--- config.mk ---
export PLATFORM = ihp-sg13g2
export DESIGN_NAME = usb_uart_buffer
export DESIGN_NICKNAME = d
export VERILOG_FILES = /design/src/rtl/usb_uart_pkg.sv /design/src/rtl/usb_uart_buffer_fifo.sv /design/src/rtl/usb_uart_buffer.sv
export SDC_FILE = /design/constraint.sdc
export NUM_CORES = 1
export LEC_CHECK = 0
export ABC_AREA = 1
export ABC_CLOCK_PERIOD_IN_PS = 3400
export BUFFER_PORTS_ARGS = -buffer_cell sg13g2_buf_2
export CORE_AREA = 20 20 463 466
export DETAILED_ROUTE_END_ITERATION = 10
export DIE_AREA = 0 0 483 486
export GPL_ROUTABILITY_DRIVEN = 0
export GPL_TIMING_DRIVEN = 0
export PLACE_DENSITY = 0.74
export SLEW_MARGIN = 25
export SYNTH_ARGS = -nofsm -noshare
export SYNTH_HDL_FRONTEND = slang
export SYNTH_SLANG_ARGS = --single-unit
--- constraint.sdc ---
create_clock -name clk_48mhz -period 3.4 [get_ports clk_48mhz]
set_clock_uncertainty 0.05 [all_clocks]
set_input_delay 0.17 -clock clk_48mhz [delete_from_list [all_inputs] [get_ports clk_48mhz]]
set_output_delay 0.17 -clock clk_48mhz [all_outputs]
set_load 0.02 [all_outputs]
--- src/rtl/usb_uart_pkg.sv ---
// Shared constants and TX state encoding for the USB UART byte buffer.
// Imported by usb_uart_buffer.
package usb_uart_pkg;

  localparam int TX_DEPTH_DEF    = 64;
  localparam int RX_DEPTH_DEF    = 64;
  localparam int TX_HOLD_LEN_DEF = 32;
  localparam int TX_TIMEOUT_DEF  = 480;

  typedef enum logic [1:0] {
    IDLE  = 2'd0,
    HOLD  = 2'd1,
    DRAIN = 2'd2
  } tx_state_t;

endpackage

--- src/rtl/usb_uart_buffer_fifo.sv ---
// usb_byte_fifo: first-word-fall-through byte FIFO with occupancy count.
// Ports: i_clk/i_rst, i_push/i_data, i_pop, o_data (0 when empty), o_full, o_empty, o_level.
module usb_byte_fifo #(
  parameter int DEPTH = 64
) (
  input  logic                     i_clk,
  input  logic                     i_rst,
  input  logic                     i_push,
  input  logic [7:0]               i_data,
  input  logic                     i_pop,
  output logic [7:0]               o_data,
  output logic                     o_full,
  output logic                     o_empty,
  output logic [$clog2(DEPTH):0]   o_level
);

  localparam int AW = $clog2(DEPTH);

  logic [7:0]  r_mem [DEPTH];
  logic [AW-1:0] r_wr;
  logic [AW-1:0] r_rd;
  logic [AW:0]   r_level;
  logic        w_push;
  logic        w_pop;

  assign o_full  = (r_level == (AW+1)'(DEPTH));
  assign o_empty = (r_level == '0);
  assign o_level = r_level;
  assign o_data  = o_empty ? 8'h00 : r_mem[r_rd];

  // A push into a full FIFO is legal when the head leaves in the same cycle.
  assign w_pop  = i_pop && !o_empty;
  assign w_push = i_push && (!o_full || w_pop);

  always_ff @(posedge i_clk or posedge i_rst) begin
    if (i_rst) begin
      r_wr    <= '0;
      r_rd    <= '0;
      r_level <= '0;
    end else begin
      if (w_push) r_wr <= r_wr + 1'b1;
      if (w_pop)  r_rd <= r_rd + 1'b1;
      if (w_push && !w_pop)      r_level <= r_level + 1'b1;
      else if (w_pop && !w_push) r_level <= r_level - 1'b1;
    end
  end

  always_ff @(posedge i_clk) begin
    if (w_push) r_mem[r_wr] <= i_data;
  end

endmodule

--- src/rtl/usb_uart_buffer.sv ---
// Byte buffer between a user UART-like stream and a USB CDC core.
// TX path holds bytes into bursts (length/timeout/flush); RX path backpressures or drops.
// Ports: clk_48mhz, reset; uart_in_*, core_in_*, core_out_*, uart_out_* streams;
// tx_flush; tx_level, rx_level occupancy; rx_overflow_count dropped RX bytes.
module usb_uart_buffer
  import usb_uart_pkg::*;
#(
  parameter int TX_DEPTH    = TX_DEPTH_DEF,
  parameter int RX_DEPTH    = RX_DEPTH_DEF,
  parameter int TX_HOLD_LEN = TX_HOLD_LEN_DEF,
  parameter int TX_TIMEOUT  = TX_TIMEOUT_DEF,
  parameter int RX_DROP     = 0
) (
  input  logic                        clk_48mhz,
  input  logic                        reset,
  input  logic [7:0]                  uart_in_data,
  input  logic                        uart_in_valid,
  output logic                        uart_in_ready,
  output logic [7:0]                  core_in_data,
  output logic                        core_in_valid,
  input  logic                        core_in_ready,
  input  logic [7:0]                  core_out_data,
  input  logic                        core_out_valid,
  output logic                        core_out_ready,
  output logic [7:0]                  uart_out_data,
  output logic                        uart_out_valid,
  input  logic                        uart_out_ready,
  input  logic                        tx_flush,
  output logic [$clog2(TX_DEPTH):0]   tx_level,
  output logic [$clog2(RX_DEPTH):0]   rx_level,
  output logic [15:0]                 rx_overflow_count
);

  localparam int TAW = $clog2(TX_DEPTH);
  localparam int TW  = $clog2(TX_TIMEOUT) + 1;
  localparam logic [TAW:0]  L_HOLD = (TAW+1)'(TX_HOLD_LEN);
  localparam logic [TW-1:0] L_TMAX = TW'(TX_TIMEOUT - 1);
  localparam logic [TAW:0]  L_ONE  = (TAW+1)'(1);

  tx_state_t     r_state;
  tx_state_t     w_state_nxt;
  logic [TW-1:0] r_timer;
  logic [15:0]   r_ovf;
  logic          r_rdy_en;

  logic       w_tx_full;
  logic       w_tx_empty;
  logic [7:0] w_tx_head;
  logic       w_rx_full;
  logic       w_rx_empty;
  logic       w_tx_push;
  logic       w_tx_pop;
  logic       w_rx_push;
  logic       w_rx_pop;
  logic       w_rx_drop;

  // Readies stay low through reset and for the first cycle after it.
  assign uart_in_ready  = r_rdy_en && !w_tx_full;
  assign core_out_ready = r_rdy_en && ((RX_DROP != 0) || !w_rx_full);
  assign core_in_valid  = (r_state == DRAIN) && !w_tx_empty;
  assign core_in_data   = core_in_valid ? w_tx_head : 8'h00;
  assign uart_out_valid = !w_rx_empty;
  assign rx_overflow_count = r_ovf;

  assign w_tx_push = uart_in_valid && uart_in_ready;
  assign w_tx_pop  = core_in_valid && core_in_ready;
  assign w_rx_pop  = uart_out_valid && uart_out_ready;
  assign w_rx_push = core_out_valid && core_out_ready;
  assign w_rx_drop = (RX_DROP != 0) && w_rx_push && w_rx_full && !w_rx_pop;

  usb_byte_fifo #(.DEPTH(TX_DEPTH)) u_tx_fifo (
    .i_clk   (clk_48mhz),
    .i_rst   (reset),
    .i_push  (w_tx_push),
    .i_data  (uart_in_data),
    .i_pop   (w_tx_pop),
    .o_data  (w_tx_head),
    .o_full  (w_tx_full),
    .o_empty (w_tx_empty),
    .o_level (tx_level)
  );

  usb_byte_fifo #(.DEPTH(RX_DEPTH)) u_rx_fifo (
    .i_clk   (clk_48mhz),
    .i_rst   (reset),
    .i_push  (w_rx_push),
    .i_data  (core_out_data),
    .i_pop   (w_rx_pop),
    .o_data  (uart_out_data),
    .o_full  (w_rx_full),
    .o_empty (w_rx_empty),
    .o_level (rx_level)
  );

  always_comb begin
    w_state_nxt = r_state;
    unique case (r_state)
      IDLE: begin
        if (w_tx_push) w_state_nxt = (TX_HOLD_LEN == 0) ? DRAIN : HOLD;
      end
      HOLD: begin
        if (tx_level >= L_HOLD || r_timer == L_TMAX || tx_flush)
          w_state_nxt = DRAIN;
      end
      DRAIN: begin
        // A write alongside the final pop keeps the burst going.
        if (w_tx_pop && tx_level == L_ONE && !w_tx_push)
          w_state_nxt = IDLE;
      end
      default: w_state_nxt = IDLE;
    endcase
  end

  always_ff @(posedge clk_48mhz or posedge reset) begin
    if (reset) begin
      r_state  <= IDLE;
      r_timer  <= '0;
      r_ovf    <= '0;
      r_rdy_en <= 1'b0;
    end else begin
      r_state  <= w_state_nxt;
      r_rdy_en <= 1'b1;
      // Outside HOLD the timer sits at zero, so HOLD is always entered cleared.
      if (w_tx_push || r_state != HOLD) r_timer <= '0;
      else if (r_timer != L_TMAX)       r_timer <= r_timer + 1'b1;
      if (w_rx_drop && r_ovf != 16'hFFFF) r_ovf <= r_ovf + 16'd1;
    end
  end

endmodule

Word-level counts from Yosys, hierarchy flattened:

Memory sizes are Yosys's and may differ from the RTL's.
Cells that the tools add are included.

* output and inout bits: 50
* bits of input ports: 23
* word-level logic and storage cells: 87
* memories kept: 2
* flip-flop bits (word level): 51
* bits in writable memories: 1024

* $lt $le $gt $ge: 1
* equality and inequality tests: 11
* mux-type cells: 17
* reduce and logical (&&, ||, !) cells: 38
* add/subtract/negate cells: 9

Memories
* u_rx_fifo.r_mem: depth 64, width 8, read ports 1, clocked after memory_dff 0, wr ports 1, RTL line usb_uart_buffer_fifo.sv:19 `logic [7:0] r_mem [DEPTH];`
* u_tx_fifo.r_mem: depth 64, width 8, read ports 1, clocked after memory_dff 0, wr ports 1, RTL line usb_uart_buffer_fifo.sv:19

Operators by type and width (count)
* 7-bit 2-to-1 mux: 4
* 6-bit by 1-bit adder with 6-bit output (second input constant): 4
* 8-bit 2-to-1 mux: 3
* 10-bit 2-to-1 mux: 2
* 1-bit logical AND: 17
* 7-bit by 1-bit adder with 7-bit output (second input constant): 2
* 7-bit == test (second input constant): 2
* 7-bit logical NOT: 2
* 7-bit by 1-bit subtractor with 7-bit output (second input constant): 2
* 10-bit by 1-bit adder with 10-bit output (second input constant): 1
* 10-bit by 9-bit == test with 1-bit output (second input constant): 1
* 10-bit by 9-bit != test with 1-bit output (second input constant): 1
* 1-bit logical NOT: 9
* 7-bit by 1-bit == test with 1-bit output (second input constant): 1
* 7-bit by 6-bit greater-or-equal comparator with 1-bit output (second input constant): 1
* 2-bit 2-to-1 mux: 3
* 2-bit by 1-bit != test with 1-bit output (second input constant): 3
* 2-bit case mux with 3 select lines: 1
* 2-bit nonzero test: 3
* 1-bit logical OR: 5
* 1-bit 2-to-1 mux: 4
* 3-bit AND reduction: 1
* 2-bit by 1-bit == test with 1-bit output (second input constant): 1
* 2-bit == test (second input constant): 1
* 2 further kinds: 2

Depth between registers and ports, before layout:

Gate-level depths: netlist (run 1).

* depth in word-level cells: 11
* mapped depth: 18
* mapped depth without buffers: 14

By module:

Synthesis (run 1) repeated with hierarchy kept, for this count alone.

* cells, all modules: 5955
* area, all modules: 94731.9 µm²

By module, submodules not included
* usb_byte_fifo: times used 2, area each 46626.6 µm², sequential area each 26013.1 µm², cells each 2921
* usb_uart_buffer: times used 1, area each 1478.7 µm², sequential area each 636.9 µm², cells each 113

Worst setup path after synthesis (run 1):

OpenSTA, ideal clock, no wires.

* kind: register to register
* start point: register u_rx_fifo.r_level[0], in the netlist u_rx_fifo.o_level[0]
* end point: register u_rx_fifo.r_level[5], in the netlist u_rx_fifo.o_level[5]
* path buffers: 4
* stages on the path, launching flop included: 18
* setup time: 0.118 ns
* data required time: 3.232 ns
* setup slack: 1.896 ns
* arrival time: 1.336 ns
* clock period less this slack: 1.504 ns
* path through: dfrbpq_1 buf_8 nor2_2 nand2_2 nand2b_1 buf_4 nand2_2 buf_8 nand2_2 buf_4 xnor2_1 inv_4 nand3_1 nand2_2 nand2_2 nand2_2 nand2_1 nand2_2

* longest elaborated chain between the ends: 9
* elaborated cells between the ends (all ways): 19
* those cells by class: add/sub: 2; eq/ne: 1; mux: 2; reduce/logical: 14

RTL lines
* start: declaration: RTL line usb_uart_buffer_fifo.sv:22 `logic [AW:0] r_level;`
* start signal: assignment: RTL line usb_uart_buffer_fifo.sv:43 `if (w_push && !w_pop) r_level <= r_level + 1'b1;`
* start signal: assignment: RTL line usb_uart_buffer_fifo.sv:44 `else if (w_pop && !w_push) r_level <= r_level - 1'b1;`
* 7-bit logical NOT *: RTL line usb_uart_buffer_fifo.sv:27 `assign o_empty = (r_level == '0);`
* 1-bit logical NOT *: RTL line usb_uart_buffer.sv:62 `assign uart_out_valid = !w_rx_empty;`
* named net uart_out_valid: RTL line usb_uart_buffer.sv:26 `output logic uart_out_valid,`
* 1-bit logical AND: RTL line usb_uart_buffer.sv:67 `assign w_rx_pop = uart_out_valid && uart_out_ready;`
* 1-bit logical AND *: RTL line usb_uart_buffer_fifo.sv:32 `assign w_pop = i_pop && !o_empty;`
* 1-bit logical OR: RTL line usb_uart_buffer_fifo.sv:33 `assign w_push = i_push && (!o_full || w_pop);`
* 1-bit logical AND: RTL line usb_uart_buffer_fifo.sv:33
* 1-bit logical NOT: RTL line usb_uart_buffer_fifo.sv:44
* 1-bit logical AND: RTL line usb_uart_buffer_fifo.sv:44
* 2-bit nonzero test (no source line)

Mark *: on every way through the listed nets, which the timed path passes. The rest lies on a longest branch. The select of a mux whose other input is x is not followed.
A chain may end at the register's enable or synchronous reset.

Worst setup path after layout (run 1):

* start point: register u_tx_fifo.r_rd[1]
* end point: output port core_in_data[5]

* longest elaborated chain between the ends: 3

RTL lines
* start: declaration: RTL line usb_uart_buffer_fifo.sv:21 `logic [AW-1:0] r_rd;`
* start signal: assignment: RTL line usb_uart_buffer_fifo.sv:42 `if (w_pop) r_rd <= r_rd + 1'b1;`
* memory 64 x 8 bit
* 8-bit 2-to-1 mux: RTL line usb_uart_buffer_fifo.sv:29 `assign o_data = o_empty ? 8'h00 : r_mem[r_rd];`
* 8-bit 2-to-1 mux: RTL line usb_uart_buffer.sv:61 `assign core_in_data = core_in_valid ? w_tx_head : 8'h00;`
* end: declaration: RTL line usb_uart_buffer.sv:19 `output logic [7:0] core_in_data,`

Every way passes these cells.

==> results of run 1 <==
[worst max-delay path: cells and delay by family (launching register included)]
kind	cells	cell delay, ns
AND/OR/NAND/NOR	3	0.44
buffers and inverters	7	1.46
AO/OA/AOI/OAI	3	0.58
flip-flops	1	0.20
[layout by cell type (no fill, tap or decap), drive strengths merged, types with 15 or more instances in the layout]
cell and n:
a22oi 102, tielo 16, a21oi 182, nand3 738, o21ai 1045, nand2b 508, nor2 49, and2 15
buf 1326, xnor2 27, inv 80, tiehi 1025, nor3 32, dfrbpq 1075, nand2 1359
[cells by family after synthesis]
group / after synthesis / synth area share, %
and+or+nand+nor: 2722 / 23.18
AOI/OAI and AO/OA: 1335 / 12.63
DFF: 1075 / 53.94
buffers and inverters: 729 / 9.839
xor gates and xnor gates: 27 / 0.4014
other: 2 / 0.01487
[power by group]
group          total (W)  internal [W]  switching, W
registers         0.0219        0.0209      0.000988
clock network     0.0124       0.00822       0.00417
logic             0.0150       0.00407        0.0109
total             0.0492        0.0332        0.0161
[cell type report]
cell class	instances	area (sq um)	area share, %
buffer	649	9134	7.758
sequential	1075	52660	44.73
inverter	80	473.6	0.4022
tie	1041	7555	6.417
timing repair buffer	498	3847	3.267
clock buffer	192	8709	7.397
multi-input combinational	4084	35360	30.03
[path summary, 6_finish.rpt]
path	to	startpoint	slack, ns
worst max-delay path	core_in_data[5]	u_tx_fifo.r_rd[1]	0.08
worst min-delay path	u_tx_fifo.r_mem[63][0]	uart_in_data[0]	0.13
worst max register to register	u_tx_fifo.r_mem[39][4]	u_tx_fifo.r_wr[0]	1.23
worst min register to register	u_tx_fifo.r_mem[61][0]	u_tx_fifo.r_mem[61][0]	0.23
max in group asynchronous	r_timer[0]	reset	1.93
min in group asynchronous	u_rx_fifo.r_wr[4]	reset	0.17
[registers in the layout, indices dropped and copies added, names as in the netlist]
signal,flops
u_rx_fifo.r_mem,512
u_tx_fifo.r_mem,512
r_timer,10
u_rx_fifo.o_level,7
u_tx_fifo.o_level,7
u_rx_fifo.r_rd,6
u_rx_fifo.r_wr,6
u_tx_fifo.r_rd,6
u_tx_fifo.r_wr,6
r_state,2
r_rdy_en,1
[per-layer routing]
layer   vias to the layer above  track usage, %  wire length, um
Metal4                      520           2.727            34500
Metal2                    23270           34.29           121500
Metal3                     3701           29.04           147100
Metal1                    22930               -                -
Metal5                        -           2.202            13620
[repair_timing]
action / CTS / global route
gates resized for setup: 1 / 6
hold buffers: 13 / 0
cloned: 0 / 0
hold endpoints to repair: 24 / 0
setup endpoints to repair: 3 / 15
[metrics by stage]
stage	hold WS, ns	area [sq um]	power [W]	cells	worst slack, ns
3_5_place_dp	0.2275	108800	0.03602	7414	0.3875
3_3_place_gp	0.2234	105700	0.03419	6985	0.8141
6_report	0.1265	117700	0.04923	7619	0.08147
5_1_grt	0.03644	117700	0.05005	7619	0.008061
2_1_floorplan	0.2140	105200	0.02867	6929	1.896
4_1_cts	0.02073	117700	0.04825	7619	0.02962
==> impl_metrics.env, run 1 <==
export IMPL_status="finished, violations left"
export IMPL_violations="fanout limit"
export IMPL_finalSetupTns_ns=0
export IMPL_syn_to_final_growth_pct=20.58
export IMPL_power_leakage_nw=5630
export IMPL_maxSlewHeadroom_pct=76.36
export IMPL_startpoint_type="flop"
export IMPL_final_net_count=7636
export IMPL_remaining_drc_errors=0
export IMPL_grt_pass1_wl_mm=430.6
export IMPL_synthFlopType="dfrbpq_1"
export IMPL_finalCritPeriodShare_pct=97.60
export IMPL_nWellTaps=0
export IMPL_synth_seq_cells=1075
export IMPL_crit_top_cell="buf_2"
export IMPL_coreArea_sq_mm=0.1957
export IMPL_yosysTopAreaCell="dfrbpq_1"
export IMPL_die_area_sq_mm=0.2347
export IMPL_fillers=10040
export IMPL_track_usage_pct=16.96
export IMPL_maxSlewViolCount=0
export IMPL_antenna_found_initial=0
export IMPL_fmax_mhz=301.3
export IMPL_netlist_instances=5890
export IMPL_yosysMostFrequentCell="nand2_1"
export IMPL_critPathMaxFanout=8
export IMPL_crit_chain="inv_1, buf_4, buf_2, buf_1, buf_1, buf_2, nand3_1, a22oi_1, a22oi_1, nand2_1, nand3_1, a21oi_1, buf_2"
export IMPL_powerDensity_mw_per_mm2=418.1
export IMPL_htree_levels=5
export IMPL_cts_buffers=184
export IMPL_grt_pass1_vias=47470
export IMPL_setup_violations_final=0
export IMPL_insertion_delay_ns=0.42
export IMPL_synthesis_area_sq_mm=0.09764
export IMPL_cts_max_path_buffers=4
export IMPL_synth_seq_area_share_pct=53.94
export IMPL_cp_required_ns=3.18
export IMPL_min_path_type="in2reg"
export IMPL_cts_sinks=1075
export IMPL_path_class="reg2out"
export IMPL_drt_first_pass_iters=6
export IMPL_dieWidth_um=483
export IMPL_initial_core_util_pct=49.89
export IMPL_drv_fanout=1
export IMPL_cts_root_buf="buf_16"
export IMPL_cts_setup_buffers=0
export IMPL_std_cell_rows=117
export IMPL_fin_util_pct=60.16
export IMPL_io_pins=73
export IMPL_synth_common_cells="nand2_1, dfrbpq_1, o21ai_1"
export IMPL_hold_viol_final=0
export IMPL_hpwl_mm=241.7
export IMPL_worst_setup_path_end_kind="output port"
export IMPL_r2r_cells=10
export IMPL_whs_path_depth=4
export IMPL_clk_pin_slew_ns=0.02
export IMPL_ir_drop_uv=20430
export IMPL_grt_remaining_overflow=0
export IMPL_antenna_left=0
export IMPL_cap_viol_max_count=0
export IMPL_drt_total_wl_mm=316.7
export IMPL_vias_per_cell=6.618
export IMPL_worst_pin_slew_ns=0.5928
export IMPL_crit_slowest_cell="buf_1"
export IMPL_cts_tree="done"
export IMPL_die_y_um=486
export IMPL_synth_top_area_share_pct=53.94
export IMPL_vias=50430
export IMPL_wl_per_cell_um=41.57
export IMPL_antenna_cells=0
export IMPL_final_layout_size_suffix_gt1_share_pct=10.40
export IMPL_grt_setup_unrepaired="no"
export IMPL_grt_max_degree=17
export IMPL_arrival_ns=3.10
export IMPL_crit_path_max_incr_delay_ns=0.33
export IMPL_yosysUniqueCellTypes=35
export IMPL_syn_avg_cell_area_sq_um=16.58
export IMPL_synthTopCellsByArea="dfrbpq_1, o21ai_1, nand2_1"
export IMPL_drtIter0Drc=5283
export IMPL_io_buffers=56
export IMPL_yosysWarnings=1
export IMPL_layout_min_cycle_time_ns=3.319
Power figures use the tool's default switching activity.
==> run 2, diff against run 1 <==
--- a/config.mk
+++ b/config.mk
@@ -8,12 +8,15 @@
 export ABC_AREA = 1
 export ABC_CLOCK_PERIOD_IN_PS = 3400
 export BUFFER_PORTS_ARGS = -buffer_cell sg13g2_buf_2
-export CORE_AREA = 20 20 463 466
+export CELL_PAD_IN_SITES_DETAIL_PLACEMENT = 1
+export CELL_PAD_IN_SITES_GLOBAL_PLACEMENT = 2
+export CORE_AREA = 20 20 557 560
 export DETAILED_ROUTE_END_ITERATION = 10
-export DIE_AREA = 0 0 483 486
+export DIE_AREA = 0 0 577 580
 export GPL_ROUTABILITY_DRIVEN = 0
 export GPL_TIMING_DRIVEN = 0
-export PLACE_DENSITY = 0.74
+export HOLD_SLACK_MARGIN = 0.08
+export PLACE_DENSITY = 0.73
 export SLEW_MARGIN = 25
 export SYNTH_ARGS = -nofsm -noshare
 export SYNTH_HDL_FRONTEND = slang
==> run 2 against run 1 <==
Net effect: the flow still finishes with violations (fanout limit); count of clock-buffer cells in the layout stayed put; routed wire length is 20% higher; final cell count is 0.22% higher; hold slack better by 0.11 ns; sequential power hardly changed; largest cell class unchanged; global-route usage is 2.8 points lower; register-to-register slack worse by 0.02 ns; combinational power is 8% higher; first-iteration DRC count is 5.5% lower; clock power hardly changed; non-clock buffer count is 6 higher.
==> impl_metrics.env, run 2 (synthesis results as in run 1) <==
export IMPL_drv_fanout=3
export IMPL_vias=50360
export IMPL_status="finished, violations left"
export IMPL_cts_sinks=1075
export IMPL_grt_pass1_wl_mm=495.2
export IMPL_die_area_sq_mm=0.3347
export IMPL_io_pins=73
export IMPL_nWellTaps=0
export IMPL_r2r_cells=17
export IMPL_maxSlewHeadroom_pct=72.86
export IMPL_drt_total_wl_mm=379.1
export IMPL_final_net_count=7642
export IMPL_startpoint_type="flop"
export IMPL_track_usage_pct=14.18
export IMPL_final_layout_size_suffix_gt1_share_pct=10.86
export IMPL_powerDensity_mw_per_mm2=428.6
export IMPL_die_y_um=580
export IMPL_std_cell_rows=142
export IMPL_reg_top3="u_rx_fifo.r_mem (512), u_tx_fifo.r_mem (512), r_timer (10)"
export IMPL_antenna_found_initial=16
export IMPL_arrival_ns=3.06
export IMPL_fmax_mhz=304.5
export IMPL_vias_per_cell=6.595
export IMPL_layout_min_cycle_time_ns=3.284
export IMPL_path_class="reg2out"
export IMPL_initial_core_util_pct=33.90
export IMPL_final_common_cell="nand2_1"
export IMPL_min_to="u_tx_fifo.r_mem[12][0]"
export IMPL_dieWidth_um=577
export IMPL_setup_ws_ns=0.1162
export IMPL_grt_remaining_overflow=0
export IMPL_metal3_length_mm=153.4
export IMPL_cp_required_ns=3.18
export IMPL_fillers=19920
export IMPL_place_ws_ns=0.1715
export IMPL_fin_hold_ws_ns=0.2320
export IMPL_crit_slowest_cell="buf_1"
export IMPL_remaining_drc_errors=0
export IMPL_grt_pass1_vias=48060
export IMPL_metal4WireLength_mm=39.37
export IMPL_clk_pin_slew_ns=0.03
export IMPL_cts_max_path_buffers=4
export IMPL_maxSlewViolCount=0
export IMPL_violations="fanout limit"
export IMPL_io_buffers=56
export IMPL_ir_drop_uv=10370
export IMPL_wl_per_cell_um=49.65
export IMPL_grt_max_degree=17
export IMPL_reg2reg_to="u_rx_fifo.r_mem[47][5]"
export IMPL_min_path_type="reg2reg"
export IMPL_syn_to_final_growth_pct=20.85
export IMPL_coreArea_sq_mm=0.2880
export IMPL_crit_path_max_incr_delay_ns=0.49
export IMPL_antenna_left=0
export IMPL_finalSetupTns_ns=0
export IMPL_final_cell_mix="nand2_1, dfrbpq_1, o21ai_1, tiehi, nand3_1"
export IMPL_hold_viol_final=0
export IMPL_wl_metal2_mm=185.6
export IMPL_crit_reg2reg_launch="u_rx_fifo.o_level[4]"
export IMPL_grt_setup_unrepaired="no"
export IMPL_crit_chain="buf_2, buf_1, buf_1, buf_1, buf_1, nand3_1, nand3_1, nand3_1, nand3_1, a21oi_1, buf_2"
export IMPL_critPathMaxFanout=8
export IMPL_cts_tree="done"
export IMPL_hpwl_mm=295.3
export IMPL_cts_root_buf="buf_16"
export IMPL_whs_path_depth=2
export IMPL_power_leakage_nw=10650
export IMPL_cts_setup_buffers=0
export IMPL_htree_levels=5
export IMPL_cap_viol_max_count=0
export IMPL_drtIter0Drc=4994
export IMPL_setup_violations_final=0
export IMPL_cts_buffers=184
export IMPL_r2r_slack_ns=1.21
export IMPL_worst_pin_slew_ns=0.6805
export IMPL_hold_start="u_tx_fifo.r_mem[12][0]"
export IMPL_worst_setup_path_end_kind="output port"
export IMPL_drt_first_pass_iters=5
export IMPL_insertion_delay_ns=0.44
export IMPL_finalCritPeriodShare_pct=96.58
## run 2: changes by cell type in the layout (fill, tap and decap cells not counted), sizes merged
cell | previous run | this run
dlygate4sd3 | 13 | 20
buf | 1326 | 1325
antennanp | 0 | 11
## run 2: cell type report
type | instances | area (sq um) | share of cell area [%]
tie | 1041 | 7555 | 6.403
timing repair buffer | 504 | 4044 | 3.427
multi-input combinational | 4084 | 35360 | 29.97
sequential | 1075 | 52660 | 44.63
buffer | 649 | 9136 | 7.742
antenna | 11 | 59.88 | 0.05074
clock buffer | 192 | 8709 | 7.381
inverter | 80 | 473.6 | 0.4013
## run 2: worst max-delay path: cells and delay by family (launching register included)
family | cells | cell delay, ns
buffers and inverters | 6 | 1.48
AOI/OAI and AO/OA | 1 | 0.17
and+or+nand+nor | 4 | 0.80
DFF | 1 | 0.17
## run 2: how the worst max path moves through the flow
stage / startpoint / end / slack [ns] / cells after the start
after floorplan: u_rx_fifo.o_level[0] / u_rx_fifo.o_level[5] / 1.90 / 17
after global placement: u_tx_fifo.r_rd[1] / core_in_data[2] / 0.78 / 11
after detailed placement: u_tx_fifo.r_rd[0] / core_in_data[2] / 0.17 / 15
after CTS: u_rx_fifo.r_rd[2] / uart_out_data[0] / 0.008 / 12
after global routing: u_rx_fifo.r_rd[1] / uart_out_data[4] / 0.002 / 12
final: u_tx_fifo.r_rd[2] / core_in_data[3] / 0.12 / 11
## run 2: power breakdown
part | internal [W] | switching (W) | total, W
clock | 0.00822 | 0.00435 | 0.0126
combinational | 0.00415 | 0.0120 | 0.0162
sequential | 0.0209 | 0.000960 | 0.0218
total | 0.0332 | 0.0173 | 0.0506
## run 2: per-layer routing
metal | part of all wire, % | global-route usage, %
Metal5 | 0.19 | 0.02502
Metal4 | 10 | 2.928
Metal3 | 40 | 20.68
Metal2 | 49 | 34.71
## run 2: what timing repair did
action / CTS / global route
setup endpoints to repair: 15 / 16
pin swaps: 0 / 4
gates resized for setup: 18 / 30
hold endpoints to repair: 47 / 0
hold buffers: 20 / 0
gates cloned: 0 / 0
## run 2: metrics by stage
step / cells / util [%] / cell area [sq um] / total power (W)
6_report: 7636 / 40.97 / 118000 / 0.05058
2_1_floorplan: 6929 / - / 105200 / 0.02867
3_5_place_dp: 7413 / 37.77 / 108800 / 0.03772
3_3_place_gp: 6985 / 36.69 / 105700 / 0.03574
5_1_grt: 7625 / 40.94 / 117900 / 0.05220
4_1_cts: 7625 / 40.92 / 117900 / 0.05022
==> run 3, diff against run 2 <==
--- a/config.mk
+++ b/config.mk
@@ -16,7 +16,9 @@
 export GPL_ROUTABILITY_DRIVEN = 0
 export GPL_TIMING_DRIVEN = 0
 export HOLD_SLACK_MARGIN = 0.08
+export MAX_ROUTING_LAYER = Metal4
 export PLACE_DENSITY = 0.73
+export SKIP_CTS_REPAIR_TIMING = 1
 export SLEW_MARGIN = 25
 export SYNTH_ARGS = -nofsm -noshare
 export SYNTH_HDL_FRONTEND = slang
==> run 3 against run 2 <==
Net effect: the flow still finishes with violations (fanout limit); setup slack gained 0.025 ns; critical path depth is the same; first-iteration DRC count is 2.4% higher; via count rose by 0.33%; final area is essentially flat; flip-flop and latch count unchanged; total power barely moved; utilization about the same; clock power about the same; non-clock buffer count rose by 1; sequential share of layout area about the same; register-to-register slack worse by 0.09 ns; critical path type unchanged; highest routed layer is now Metal4.
==> impl_metrics.env, run 3 (synthesis results as in run 1) <==
export IMPL_status="finished, violations left"
export IMPL_violations="fanout limit"
export IMPL_insertion_delay_ns=0.43
export IMPL_clockPowerShare_pct=24.9
export IMPL_wl_per_cell_um=49.73
export IMPL_startpoint_type="flop"
export IMPL_cts_sinks=1075
export IMPL_crit_path_max_incr_delay_ns=0.47
export IMPL_hold_start="uart_in_data[1]"
export IMPL_maxSlewHeadroom_pct=73.48
export IMPL_final_cell_mix="nand2_1, dfrbpq_1, o21ai_1, tiehi, nand3_1"
export IMPL_critPathMaxFanout=8
export IMPL_grt_setup_unrepaired="no"
export IMPL_final_layout_size_suffix_gt1_share_pct=10.87
export IMPL_crit_chain="buf_2, buf_1, buf_1, buf_1, buf_1, nand3_1, nand3_1, nand3_1, nand3_1, a21oi_1, buf_2"
export IMPL_coreArea_sq_mm=0.2880
export IMPL_startpoint="u_tx_fifo.r_rd[2]"
export IMPL_min_path_type="in2reg"
export IMPL_cp_num_buf_inv=6
export IMPL_drt_first_pass_iters=5
export IMPL_cap_viol_max_count=0
export IMPL_std_cell_rows=142
export IMPL_syn_to_final_growth_pct=20.81
export IMPL_cts_root_buf="buf_16"
export IMPL_p_switching_w=0.01733
export IMPL_antenna_found_initial=21
export IMPL_instances_no_fill=7627
export IMPL_fmax_mhz=306.9
export IMPL_finalCritPeriodShare_pct=95.83
export IMPL_power_leakage_nw=10650
export IMPL_io_pins=73
export IMPL_final_common_cell="nand2_1"
export IMPL_layout_min_cycle_time_ns=3.258
export IMPL_initial_core_util_pct=33.90
export IMPL_arrival_ns=3.04
export IMPL_drt_total_wl_mm=379.3
export IMPL_fin_hold_ws_ns=0.2097
export IMPL_pwr_share_comb_pct=32.0
export IMPL_p_seq_share_pct=43.1
export IMPL_drtIter0Drc=5115
export IMPL_cp_required_ns=3.18
export IMPL_internal_power_w=0.03324
export IMPL_dieWidth_um=577
export IMPL_grt_remaining_overflow=0
export IMPL_cts_tree="done"
export IMPL_ir_drop_uv=10400
export IMPL_critical_path_top_delay_family="buffers and inverters"
export IMPL_finalSetupTns_ns=0
export IMPL_switching_share_pct=34.26
export IMPL_grt_pass1_wl_mm=496.9
export IMPL_r2r_cells=16
export IMPL_io_buffers=56
export IMPL_htree_levels=5
export IMPL_track_usage_pct=19.55
export IMPL_hold_viol_final=0
export IMPL_clk_pin_slew_ns=0.03
export IMPL_maxSlewViolCount=0
export IMPL_fin_util_pct=40.95
export IMPL_grt_max_degree=17
export IMPL_cts_max_path_buffers=4
export IMPL_die_area_sq_mm=0.3347
export IMPL_nWellTaps=0
export IMPL_grt_pass1_vias=48600
export IMPL_hpwl_mm=295.3
export IMPL_setup_violations_final=0
export IMPL_crit_slowest_cell="buf_1"
export IMPL_remaining_drc_errors=0
export IMPL_cts_buffers=184
export IMPL_power_w=0.05057
export IMPL_whs_path_depth=4
export IMPL_crit_reg2reg_launch="u_rx_fifo.o_level[4]"
export IMPL_worst_pin_slew_ns=0.6650
export IMPL_worst_setup_path_end_kind="output port"
export IMPL_antenna_left=0
export IMPL_vias_per_cell=6.625
export IMPL_final_net_count=7643
export IMPL_vias=50530
export IMPL_die_y_um=580
export IMPL_powerDensity_mw_per_mm2=428.7
export IMPL_dp_cells=7413
export IMPL_path_class="reg2out"
export IMPL_drv_fanout=1
export IMPL_critical_path_depth=11
export IMPL_reg_top3="u_rx_fifo.r_mem (512), u_tx_fifo.r_mem (512), r_timer (10)"
[run 3: changes by cell type in the layout (fill, tap and decap cells not counted), sizes merged]
cell         delta
dlygate4sd3     +1
antennanp      -10
[run 3: power by group through the flow]
stage | clock, W | combinational [W] | sequential (W)
2_1_floorplan | 0 | 0.00705 | 0.0216
3_3_place_gp | 0 | 0.0139 | 0.0219
3_5_place_dp | 0 | 0.0158 | 0.0219
4_1_cts | 0.0125 | 0.0158 | 0.0218
5_1_grt | 0.0130 | 0.0172 | 0.0220
6_report | 0.0126 | 0.0162 | 0.0218
[run 3: final cells by class]
| class | count | area (sq um) |
|---|---|---|
| Buffer | 649 | 9136 |
| Clock buffer | 192 | 8709 |
| Tie cell | 1041 | 7555 |
| Inverter | 80 | 473.6 |
| Timing Repair Buffer | 505 | 4062 |
| Multi-Input combinational cell | 4084 | 35360 |
| Antenna cell | 1 | 5.443 |
| Sequential cell | 1075 | 52660 |
| Fill cell | 19920 | 170100 |
[run 3: stage by stage]
| step | setup WS (ns) | instance area, sq um |
|---|---|---|
| 5_1_grt | 0.001909 | 118000 |
| 6_report | 0.1417 | 118000 |
| 4_1_cts | -0.4148 | 117500 |
| 3_3_place_gp | 0.7819 | 105700 |
| 2_1_floorplan | 1.896 | 105200 |
| 3_5_place_dp | 0.1715 | 108800 |
[run 3: worst paths after layout]
kind,end,slack [ns]
max,core_in_data[3],0.14
min in group asynchronous,u_rx_fifo.r_wr[5],0.46
max in group asynchronous,r_timer[6],1.78
min reg2reg,u_tx_fifo.r_mem[12][4],0.23
min,u_tx_fifo.r_mem[2][1],0.21
max reg2reg,u_rx_fifo.r_mem[47][3],1.12
[run 3: worst reg2reg max path, stage delays in order, from the launching register on]
cell and delay [ns]:
dfrbpq_1 0.20, buf_8 0.09, nor2_2 0.04, nand2_1 0.04, nor2_2 0.05, nor3_2 0.10, buf_8 0.11, buf_1 0.20
inv_4 0.06, nor2b_2 0.09, nand2_2 0.18, nor2_2 0.13, nand3_1 0.29, buf_4 0.19, buf_8 0.08, buf_1 0.14
o21ai_1 0.12
[run 3: layer usage]
metal / wire (um) / part of all wire, % / global-route usage [%]
Metal3: 154100 / 41 / 20.75
Metal2: 185400 / 49 / 35.35
Metal4: 39800 / 10 / 2.248
Metal5: 0 / 0 / -
